$ cat src/rtl/tmds_pkg.sv
// TMDS serializer shared definitions: control-token codes and beat arithmetic.
package tmds_pkg;

   // Standard TMDS control-period codes (transmitted LSB first).
   localparam logic [9:0] TMDS_CTL0 = 10'b1101010100;
   localparam logic [9:0] TMDS_CTL1 = 10'b0010101011;
   localparam logic [9:0] TMDS_CTL2 = 10'b0101010100;
   localparam logic [9:0] TMDS_CTL3 = 10'b1010101011;

   // Number of clk cycles needed to emit one token through a lane_w-bit lane.
   function automatic int lane_beats(input int token_w, input int lane_w);
      return token_w / lane_w;
   endfunction

endpackage

$ cat src/rtl/tmds_lane_shifter.sv
// One TMDS channel: parallel-load shift register emitting LANE_W bits per clk, LSB first.
module tmds_lane_shifter #(
   parameter int TOKEN_W = 10,
   parameter int LANE_W  = 2
) (
   input  logic               clk,
   input  logic               rst,
   input  logic               load,
   input  logic [TOKEN_W-1:0] load_data,
   input  logic               shift,
   output logic [LANE_W-1:0]  lane_out
);

   logic [TOKEN_W-1:0] sh_q;
   logic [TOKEN_W-1:0] sh_d;

   // Next shift-register content: load a fresh token or advance by one beat.
   always_comb begin
      sh_d = sh_q;
      if (load) begin
         sh_d = load_data;
      end else if (shift) begin
         sh_d = sh_q >> LANE_W;
      end
   end

   // Shift-register state; cleared on reset so the pad idles at zero.
   always_ff @(posedge clk) begin
      if (rst) begin
         sh_q <= '0;
      end else begin
         sh_q <= sh_d;
      end
   end

   // Lane driven straight from the flops, no output logic.
   assign lane_out = sh_q[LANE_W-1:0];

endmodule

$ cat src/rtl/tmds_gearbox_serializer.sv
// Bit-clock TMDS serializer: one-deep hold slot, bypass load, idle-token underflow fill.
module tmds_gearbox_serializer
   import tmds_pkg::*;
#(
   parameter int                 CHANNELS   = 3,
   parameter int                 TOKEN_W    = 10,
   parameter int                 LANE_W     = 2,
   parameter logic [TOKEN_W-1:0] IDLE_TOKEN = TOKEN_W'(TMDS_CTL0),
   parameter int                 CNT_W      = 16
) (
   input  logic                         clk,
   input  logic                         rst,
   input  logic                         in_valid,
   output logic                         in_ready,
   input  logic [CHANNELS*TOKEN_W-1:0]  in_tokens,
   output logic [CHANNELS*LANE_W-1:0]   lane_out,
   output logic                         frame_start,
   output logic                         underflow,
   output logic [CNT_W-1:0]             underflow_cnt
);

   localparam int BEATS = lane_beats(TOKEN_W, LANE_W);
   localparam int BCW   = (BEATS > 1) ? $clog2(BEATS) : 1;
   localparam int BUS_W = CHANNELS * TOKEN_W;
   localparam logic [BCW-1:0] LAST_BEAT = BCW'(BEATS - 1);

   if ((TOKEN_W % LANE_W) != 0) begin : g_bad_lane_w
      $error("TOKEN_W must be a multiple of LANE_W");
   end

   logic [BCW-1:0]   beat_cnt_q, beat_cnt_d;
   logic [BUS_W-1:0] hold_q, hold_d;
   logic             hold_valid_q, hold_valid_d;
   logic             primed_q, primed_d;
   logic             underflow_q, underflow_d;
   logic [CNT_W-1:0] underflow_cnt_q, underflow_cnt_d;
   logic             frame_start_q, frame_start_d;

   logic             load_edge;
   logic             accept;
   logic [BUS_W-1:0] shift_src;

   assign load_edge = (beat_cnt_q == LAST_BEAT);
   assign in_ready  = !hold_valid_q || load_edge;
   assign accept    = in_valid && in_ready;

   // Next-state for beat counter, hold slot, load source and underflow tracking.
   always_comb begin
      beat_cnt_d = load_edge ? '0 : beat_cnt_q + BCW'(1);

      // Hold slot fills on any accept that cannot go straight to the shifters;
      // a load edge with nothing new drains it.
      hold_d       = hold_q;
      hold_valid_d = hold_valid_q;
      if (accept && (!load_edge || hold_valid_q)) begin
         hold_d       = in_tokens;
         hold_valid_d = 1'b1;
      end else if (load_edge) begin
         hold_valid_d = 1'b0;
      end

      // Older held token wins over the live input; idle only when both are empty.
      if (hold_valid_q) begin
         shift_src = hold_q;
      end else if (in_valid) begin
         shift_src = in_tokens;
      end else begin
         shift_src = {CHANNELS{IDLE_TOKEN}};
      end

      // Idle fill before the first real token is expected and stays silent.
      underflow_d     = load_edge && !hold_valid_q && !in_valid && primed_q;
      underflow_cnt_d = underflow_cnt_q;
      if (underflow_d && (underflow_cnt_q != '1)) begin
         underflow_cnt_d = underflow_cnt_q + CNT_W'(1);
      end

      primed_d      = primed_q || accept;
      frame_start_d = load_edge;
   end

   // Control state; reset makes the first edge after release a load edge.
   always_ff @(posedge clk) begin
      if (rst) begin
         beat_cnt_q      <= LAST_BEAT;
         hold_valid_q    <= 1'b0;
         primed_q        <= 1'b0;
         underflow_q     <= 1'b0;
         underflow_cnt_q <= '0;
         frame_start_q   <= 1'b0;
      end else begin
         beat_cnt_q      <= beat_cnt_d;
         hold_valid_q    <= hold_valid_d;
         primed_q        <= primed_d;
         underflow_q     <= underflow_d;
         underflow_cnt_q <= underflow_cnt_d;
         frame_start_q   <= frame_start_d;
      end
   end

   // Hold data is qualified by hold_valid_q, so it needs no reset.
   always_ff @(posedge clk) begin
      hold_q <= hold_d;
   end

   for (genvar c = 0; c < CHANNELS; c++) begin : g_ch
      tmds_lane_shifter #(
         .TOKEN_W (TOKEN_W),
         .LANE_W  (LANE_W)
      ) u_shifter (
         .clk       (clk),
         .rst       (rst),
         .load      (load_edge),
         .load_data (shift_src[c*TOKEN_W +: TOKEN_W]),
         .shift     (!load_edge),
         .lane_out  (lane_out[c*LANE_W +: LANE_W])
      );
   end

   assign frame_start   = frame_start_q;
   assign underflow     = underflow_q;
   assign underflow_cnt = underflow_cnt_q;

endmodule
$ cat config.mk
export PLATFORM = asap7
export DESIGN_NAME = tmds_gearbox_serializer
export DESIGN_NICKNAME = d
export VERILOG_FILES = /design/src/rtl/tmds_pkg.sv /design/src/rtl/tmds_lane_shifter.sv /design/src/rtl/tmds_gearbox_serializer.sv
export SDC_FILE = /design/constraint.sdc
export NUM_CORES = 1
export LEC_CHECK = 0
export CAP_MARGIN = 10
export CORE_UTILIZATION = 65
export CORNER = TC
export DETAILED_ROUTE_END_ITERATION = 10
export DONT_BUFFER_PORTS = 1
export PLACE_DENSITY = 0.82
export REMOVE_ABC_BUFFERS = 1
export SLEW_MARGIN = 15
export SYNTH_ARGS = -nofsm -noshare
export SYNTH_HDL_FRONTEND = slang
export SYNTH_SLANG_ARGS = --single-unit
export TNS_END_PERCENT = 1
$ cat constraint.sdc
# times in ps, capacitances in fF
create_clock -name clk -period 685 [get_ports clk]
set_input_delay 137 -clock clk [delete_from_list [all_inputs] [get_ports clk]]
set_output_delay 137 -clock clk [all_outputs]
set_load 0.5 [all_outputs]
==> results.py, run 1 <==
metrics = {
    "timing": {
        "timing.fmax_mhz": 2070,
        "finClkSkew_ps": 7.45,
        "fin_crit_sh_pct": 70.5,
        "finalWorstSetupSlack_ps": 202,
        "hold_violations": 0,
        "setup_viol": 0,
        "drv_slew": 0,
        "max_slew_margin_pct": 31.9,
        "tightestPinTransition_ps": 218,
        "min_period_ps": 483,
        "rsz0062_at_grt": "no",
        "setup_tns_ps": 0,
    },
    "cells_and_area": {
        "utilization_pct": 67.9,
        "final_cell_mix": "DFFHQNx1, INVx1, OA21x2",
        "drive_gt1_share_pct": 37.4,
        "area_growth_pct": 1.42,
        "finalNetCount": 445,
        "nFillCells": 452,
        "n_antenna_cell": 0,
        "layout_commonest_cell": "DFFHQNx1",
    },
    "synthesis": {
        "synth_fa_ha_area_share_pct": 0,
        "ys_seq_area_share_pct": 39.8,
        "synth_comb_area_leader": "compound AO/OA/AOI/OAI gates",
        "synth_seq_cells": 83,
        "synth_compound_area_share_pct": 34.5,
        "ys_top_cells_by_area": "DFFHQNx1, AO211x2, OA211x2",
        "synth_warnings": 1,
        "syn-cell-area_sq_um": 60.8,
        "synth_area_per_cell_sq_um": 0.139,
        "synth_cell_type_count": 33,
        "synth_simple_gate_area_share_pct": 14.2,
        "synth_xor_area_share_pct": 0.528,
        "yosys.area.top_type": "DFFHQNx1",
        "syn_inst": 437,
        "synth_top_cell_area_share_pct": 39.8,
    },
    "power_and_ir_drop": {
        "power_leakage_nw": 47.7,
        "pwr-share-clk_pct": 15.4,
        "swShare_pct": 31.8,
        "power_frac_seq_pct": 47.4,
        "power.density_mw_per_mm2": 8740,
        "ir_worst_vdd_mv": 2.78,
        "combPwrFrac_pct": 37.2,
        "p_switching_mw": 0.171,
        "p_int_mw": 0.368,
    },
    "global_routing": {
        "grt_util_all_layers_pct": 8.92,
        "grt_start_max_net_pins": 38,
        "grt-ovfl-total": 0,
        "grt_pass1_vias": 3391,
        "grt_pass1_wl_mm": 1.59,
    },
    "detailed_routing": {
        "ant_nets": 0,
        "wl_per_cell_um": 2.05,
        "num_vias": 3813,
        "dr.first_iter.drc_count": 112,
        "finalWirelength_um": 999,
        "dr.pass1.iters": 4,
        "drc_errors": 0,
        "vias_per_cell": 7.83,
    },
    "critical_path": {
        "worstReg2RegEnd": "hold_q[23]$_DFFE_PP_",
        "path_class": "reg -> out",
        "r2r_cells": 7,
        "reg2reg_slack_ps": 205,
        "cp_max_fo": 21,
        "cp-endpoint": "in_ready",
        "crit_path_end_kind": "output pin",
        "critical_path.startpoint": "hold_valid_q$_SDFFE_PP0P_",
        "start_kind": "flip-flop",
        "crit_required_ps": 548,
        "r2r-start": "hold_valid_q$_SDFFE_PP0P_",
        "cp.arrival_ps": 346,
    },
    "clock_network": {
        "numCtsBuffers": 9,
        "clockRootBuffer": "BUFx2",
        "cts_tree": "done",
        "htree_levels": 3,
        "ctsResizeCount": 0,
        "postCtsSetupBuffers": 0,
        "clkSlewWorstSetupHoldPaths_ps": 39,
        "cts.sinks": 83,
        "clk_latency_ps": 66,
        "cts_buffer_depth": 2,
        "ctsHoldBuffers": 0,
    },
    "run": {
        "maxCapViolations": 0,
    },
    "floorplan": {
        "die_h_um": 11.7,
        "ioPinCount": 58,
        "start_util_pct": 66.9,
        "rows": 35,
        "fp.dieW_um": 11.7,
        "die-area_sq_um": 136,
        "coreArea_sq_um": 90.8,
    },
    "placement": {
        "io_buffer_count": 0,
        "place_congestion": 0.532,
        "hpwl_um": 660,
        "post-place-ws_ps": 223,
    },
    "worst_hold_path": {
        "hold_class": "reg -> reg",
        "hold_depth": 1,
    },
    "outcome": {
        "outcome": "completed",
    },
}
[metal layers]
| metal | up-vias | routed length, um | GRT usage [%] |
|---|---|---|---|
| M1 | 1478 | - | - |
| M4 | 38 | 104 | 3.25 |
| M2 | 2075 | 390 | 19.7 |
| M7 | - | 0 | 0 |
| M3 | 222 | 451 | 17.2 |
| M5 | 0 | 52 | 3.58 |
| M6 | 0 | 0 | 0 |
[critical path, stage by stage (launching register included)]
cell and delay [ps]:
DFFHQNx1 120, INVx1 94, AND2x2 49, INVx1 15
[synthesized netlist by cell type, drive strengths merged]
cell	number
AND4	3
OR2	16
INV	76
AND3	7
OA31	1
AO221	15
AOI211	2
AO31	2
OA22	8
OA21	34
OAI22	1
OR4	9
NAND2	13
NOR2	11
AND2	6
BUF	42
DFFHQN	83
OR3	6
AO21	8
NOR3	4
OAI21	7
OR5	8
AOI21	6
AO211	30
XOR2	2
OA211	32
AND5	5
[state kept, by name (all words and copies together), names as in the netlist]
register	flops
g_ch.u_shifter.sh_q	30
hold_q	30
underflow_cnt	16
beat_cnt_q	3
frame_start	1
hold_valid_q	1
primed_q	1
underflow	1
[layout make-up]
| class | count | area [sq um] | area share (%) |
|---|---|---|---|
| tap | 70 | 2.04 | 3.31 |
| multi-input combinational | 236 | 29.9 | 48.5 |
| clock inverter | 2 | 0.175 | 0.284 |
| timing repair buffer | 6 | 0.642 | 1.04 |
| inverter | 76 | 3.32 | 5.39 |
| clock buffer | 14 | 1.37 | 2.22 |
| sequential | 83 | 24.2 | 39.3 |
[stage by stage]
step                      hold WS, ps  std cells  total power, mW  instance area [sq um]
after floorplan                  52.8        395            0.436                   57.4
after CTS                        52.4        487            0.539                   61.6
after global routing             51.1        487            0.555                   61.6
after global placement           53.8        469            0.456                   59.8
final                            52.0        487            0.539                   61.6
after detailed placement         54.5        471            0.463                   60.1
[power groups by stage]
stage          logic [mW]  clock network [mW]  registers [mW]
5_1_grt             0.210              0.0868           0.257
3_3_place_gp        0.193                   0           0.263
2_1_floorplan       0.175                   0           0.260
4_1_cts             0.201              0.0831           0.255
6_report            0.201              0.0830           0.255
3_5_place_dp        0.200                   0           0.263
[kinds of logic (layout without fill, tap and decap cells)]
family	count (synthesis)	in the layout
flip-flops	83	83
AO/OA/AOI/OAI	146	146
XOR/XNOR	2	2
buffers and inverters	118	98
AND/OR/NAND/NOR	88	88
[worst min-delay path by stage]
| stage | to | startpoint | slack (ps) |
|---|---|---|---|
| final | hold_q[26]$_DFFE_PP_ | hold_q[26]$_DFFE_PP_ | 52 |
| after global routing | underflow_cnt[15]$_SDFFE_PP0P_ | rst | 51 |
| after CTS | hold_q[26]$_DFFE_PP_ | hold_q[26]$_DFFE_PP_ | 52 |
| after detailed placement | hold_q[26]$_DFFE_PP_ | hold_q[26]$_DFFE_PP_ | 54 |
| after global placement | hold_q[26]$_DFFE_PP_ | hold_q[26]$_DFFE_PP_ | 54 |
| after floorplan | hold_q[26]$_DFFE_PP_ | hold_q[26]$_DFFE_PP_ | 53 |
No activity file was read; power rests on OpenSTA's default activity.
==> inputs of run 2 (changes only) <==
- ABC_AREA: default -> 1
- CORE_UTILIZATION: 65 -> 57
- PLACE_DENSITY: 0.82 -> 0.76
- clock period: 685 -> 410 ps (I/O delays scaled with it)
==> run 2 against run 1 <==
Compared with the run above: sequential cell count did not move; setup slack got worse by 100 ps; routed wire length fell by 14%; sequential share of layout area rose by 2.5 points.
==> results.py, run 2 <==
metrics = {
    "detailed_routing": {
        "route.m3.wl_um": 358,
        "drc_errors": 0,
        "finalWirelength_um": 857,
        "drt-m2-wl_um": 353,
        "wl_m4_um": 89,
        "num_vias": 3196,
        "dr.pass1.iters": 4,
        "vias_per_cell": 6.38,
        "ant_nets": 0,
        "dr.first_iter.drc_count": 58,
        "wl_per_cell_um": 1.71,
    },
    "cells_and_area": {
        "layout_commonest_cell": "DFFHQNx1",
        "area_growth_pct": 4.47,
        "fin_area_sq_um": 57.9,
        "final_cell_mix": "DFFHQNx1, INVx1, NOR2x1",
        "finalNetCount": 457,
        "drive_gt1_share_pct": 13.3,
        "n_antenna_cell": 0,
    },
    "floorplan": {
        "coreArea_sq_um": 95.5,
        "fp.dieW_um": 11.9,
        "start_util_pct": 58.0,
        "die-area_sq_um": 141,
        "rows": 36,
        "die_h_um": 11.9,
        "ioPinCount": 58,
    },
    "synthesis": {
        "ys_seq_area_share_pct": 43.6,
        "synth_area_per_cell_sq_um": 0.129,
        "yosys-top-cells-count": "DFFHQNx1, INVx1, NOR2x1, AO22x1, AO21x1",
        "synth_top_cell_area_share_pct": 43.6,
        "yosys.area.top_type": "DFFHQNx1",
        "synth_warnings": 1,
        "synth.most_common_cell": "DFFHQNx1",
        "synthArstFlopShare_pct": 0,
        "synth_seq_cells": 83,
        "ys_top_cells_by_area": "DFFHQNx1, NOR2x1, AO22x1",
        "synth_cell_type_count": 27,
        "syn-cell-area_sq_um": 55.4,
        "syn_inst": 430,
        "synth_ff_type": "DFFHQNx1",
    },
    "critical_path": {
        "worstReg2RegEnd": "underflow_cnt[12]$_SDFFE_PP0P_",
        "cp-endpoint": "underflow_cnt[12]$_SDFFE_PP0P_",
        "start_kind": "flip-flop",
        "crit_required_ps": 475,
        "path_class": "reg -> reg",
        "r2r_cells": 8,
        "cp.arrival_ps": 377,
        "crit_path_end_kind": "flip-flop",
        "critical_path.startpoint": "hold_valid_q$_SDFFE_PP0P_",
        "cp_max_fo": 13,
        "r2r-start": "hold_valid_q$_SDFFE_PP0P_",
        "reg2reg_slack_ps": 99,
    },
    "placement": {
        "post-place-ws_ps": 106,
        "detailed_place.area_sq_um": 55.7,
        "hpwl_um": 595,
        "place_congestion": 0.523,
        "io_buffer_count": 0,
    },
    "global_routing": {
        "grt-ovfl-total": 0,
        "grt_pass1_vias": 3148,
        "grt_pass1_wl_mm": 1.40,
        "grt_start_max_net_pins": 45,
        "grt_util_all_layers_pct": 7.81,
    },
    "power_and_ir_drop": {
        "p_switching_mw": 0.232,
        "combPwrFrac_pct": 25.9,
        "power_frac_seq_pct": 53.7,
        "swShare_pct": 30.0,
        "power.density_mw_per_mm2": 13300,
        "pwr-share-clk_pct": 20.4,
        "ir_worst_vdd_mv": 4.82,
        "power_leakage_nw": 43.7,
        "p_int_mw": 0.541,
    },
    "timing": {
        "hold_violations": 0,
        "finalWorstSetupSlack_ps": 98.5,
        "drv_slew": 0,
        "rsz0062_at_grt": "no",
        "tightestPinTransition_ps": 171,
        "fin_crit_sh_pct": 76.0,
        "timing.hold.ws_ps": 7.84,
        "timing.fmax_mhz": 3210,
        "finClkSkew_ps": 6.31,
        "max_slew_margin_pct": 46.7,
        "setup_viol": 0,
        "min_period_ps": 311,
    },
    "outcome": {
        "outcome": "completed",
    },
    "clock_network": {
        "cts_tree": "done",
        "clk_latency_ps": 66,
        "clockRootBuffer": "BUFx2",
        "cts.sinks": 83,
        "numCtsBuffers": 9,
        "cts_buffer_depth": 2,
        "htree_levels": 3,
        "clkSlewWorstSetupHoldPaths_ps": 38,
    },
    "run": {
        "maxCapViolations": 0,
    },
    "worst_hold_path": {
        "hold_class": "in -> reg",
    },
}
## run 2: cell types whose count changed in the layout (fill, tap and decap cells not counted), moves of 9 or more
cell	delta
AO21x1	+27
AO22x1	+39
AOI21x1	+10
AO211x2	-30
NOR2x1	+52
AO221x1	-15
OR2x2	-15
OA211x2	-26
OA21x2	-32
NAND2x1	+17
AOI22x1	+9
## run 2: repair_timing
action | in CTS | in global routing
setup buffers | 0 | 0
resized for setup | 0 | 0
hold endpoints to repair | 5 | 2
hold buffers | 2 | 3
## run 2: cell type report
class | instances | area (sq um)
repair buffers | 8 | 0.627
clock inverters | 1 | 0.102
fillers | 491 | 37.6
well taps | 72 | 2.10
flip-flops and latches | 83 | 24.2
multi-input cells | 236 | 25.3
clock buffers | 15 | 1.76
inverters | 86 | 3.85
## run 2: worst min path at each step
| stage | slack (ps) | endpoint | start | cells after the start |
|---|---|---|---|---|
| finish | 8 | beat_cnt_q[1]$_SDFF_PP0_ | rst | 1 |
| detailed placement | 56 | primed_q$_SDFF_PP0_ | primed_q$_SDFF_PP0_ | 1 |
| global route | 2 | beat_cnt_q[1]$_SDFF_PP0_ | rst | 1 |
| floorplan | 53 | primed_q$_SDFF_PP0_ | primed_q$_SDFF_PP0_ | 1 |
| global placement | 54 | primed_q$_SDFF_PP0_ | primed_q$_SDFF_PP0_ | 1 |
| CTS | 1 | underflow_cnt[8]$_SDFFE_PP0P_ | rst | 1 |
## run 2: logic make-up (layout without fill, tap and decap cells)
group                     count (synthesis)  in the layout  share of synthesized area (%)
AOI/OAI and AO/OA                       114            114                           23.6
DFF                                      83             83                           43.6
xor gates and xnor gates                  7              7                           2.02
buffers and inverters                   111            110                           10.8
and+or+nand+nor                         115            115                           19.9
## run 2: worst max-delay path: stages, from the launching register on
cell	delay (ps)
DFFHQNx1	59
INVx1	49
NOR2x1	42
NAND2x2	32
INVx2	17
NAND2x2	40
INVx4	31
NAND2x1	23
AOI21x1	11
## run 2: routing by layer
metal | global-route usage [%] | share of wire [%]
M7 | 0 | 0
M5 | 3.31 | 6.5
M2 | 17.6 | 41
M4 | 4.19 | 10
M6 | 0 | 0
M3 | 13.7 | 42
## run 2: power groups by stage
stage               logic, mW  registers [mW]  clock network, mW
floorplan               0.182           0.424                  0
global placement        0.196           0.427                  0
detailed placement      0.199           0.428                  0
CTS                     0.201           0.416              0.159
global route            0.214           0.420              0.166
finish                  0.200           0.415              0.158
## run 2: through the flow
step                      utilization, %  TNS (ps)  power, mW  std cells
final                               60.6         0      0.773        501
after global routing                60.6         0      0.801        501
after CTS                           60.4         0      0.776        498
after detailed placement            58.3         0      0.627        480
after global placement              58.3         0      0.622        480
after floorplan                        -     -2539      0.606        405
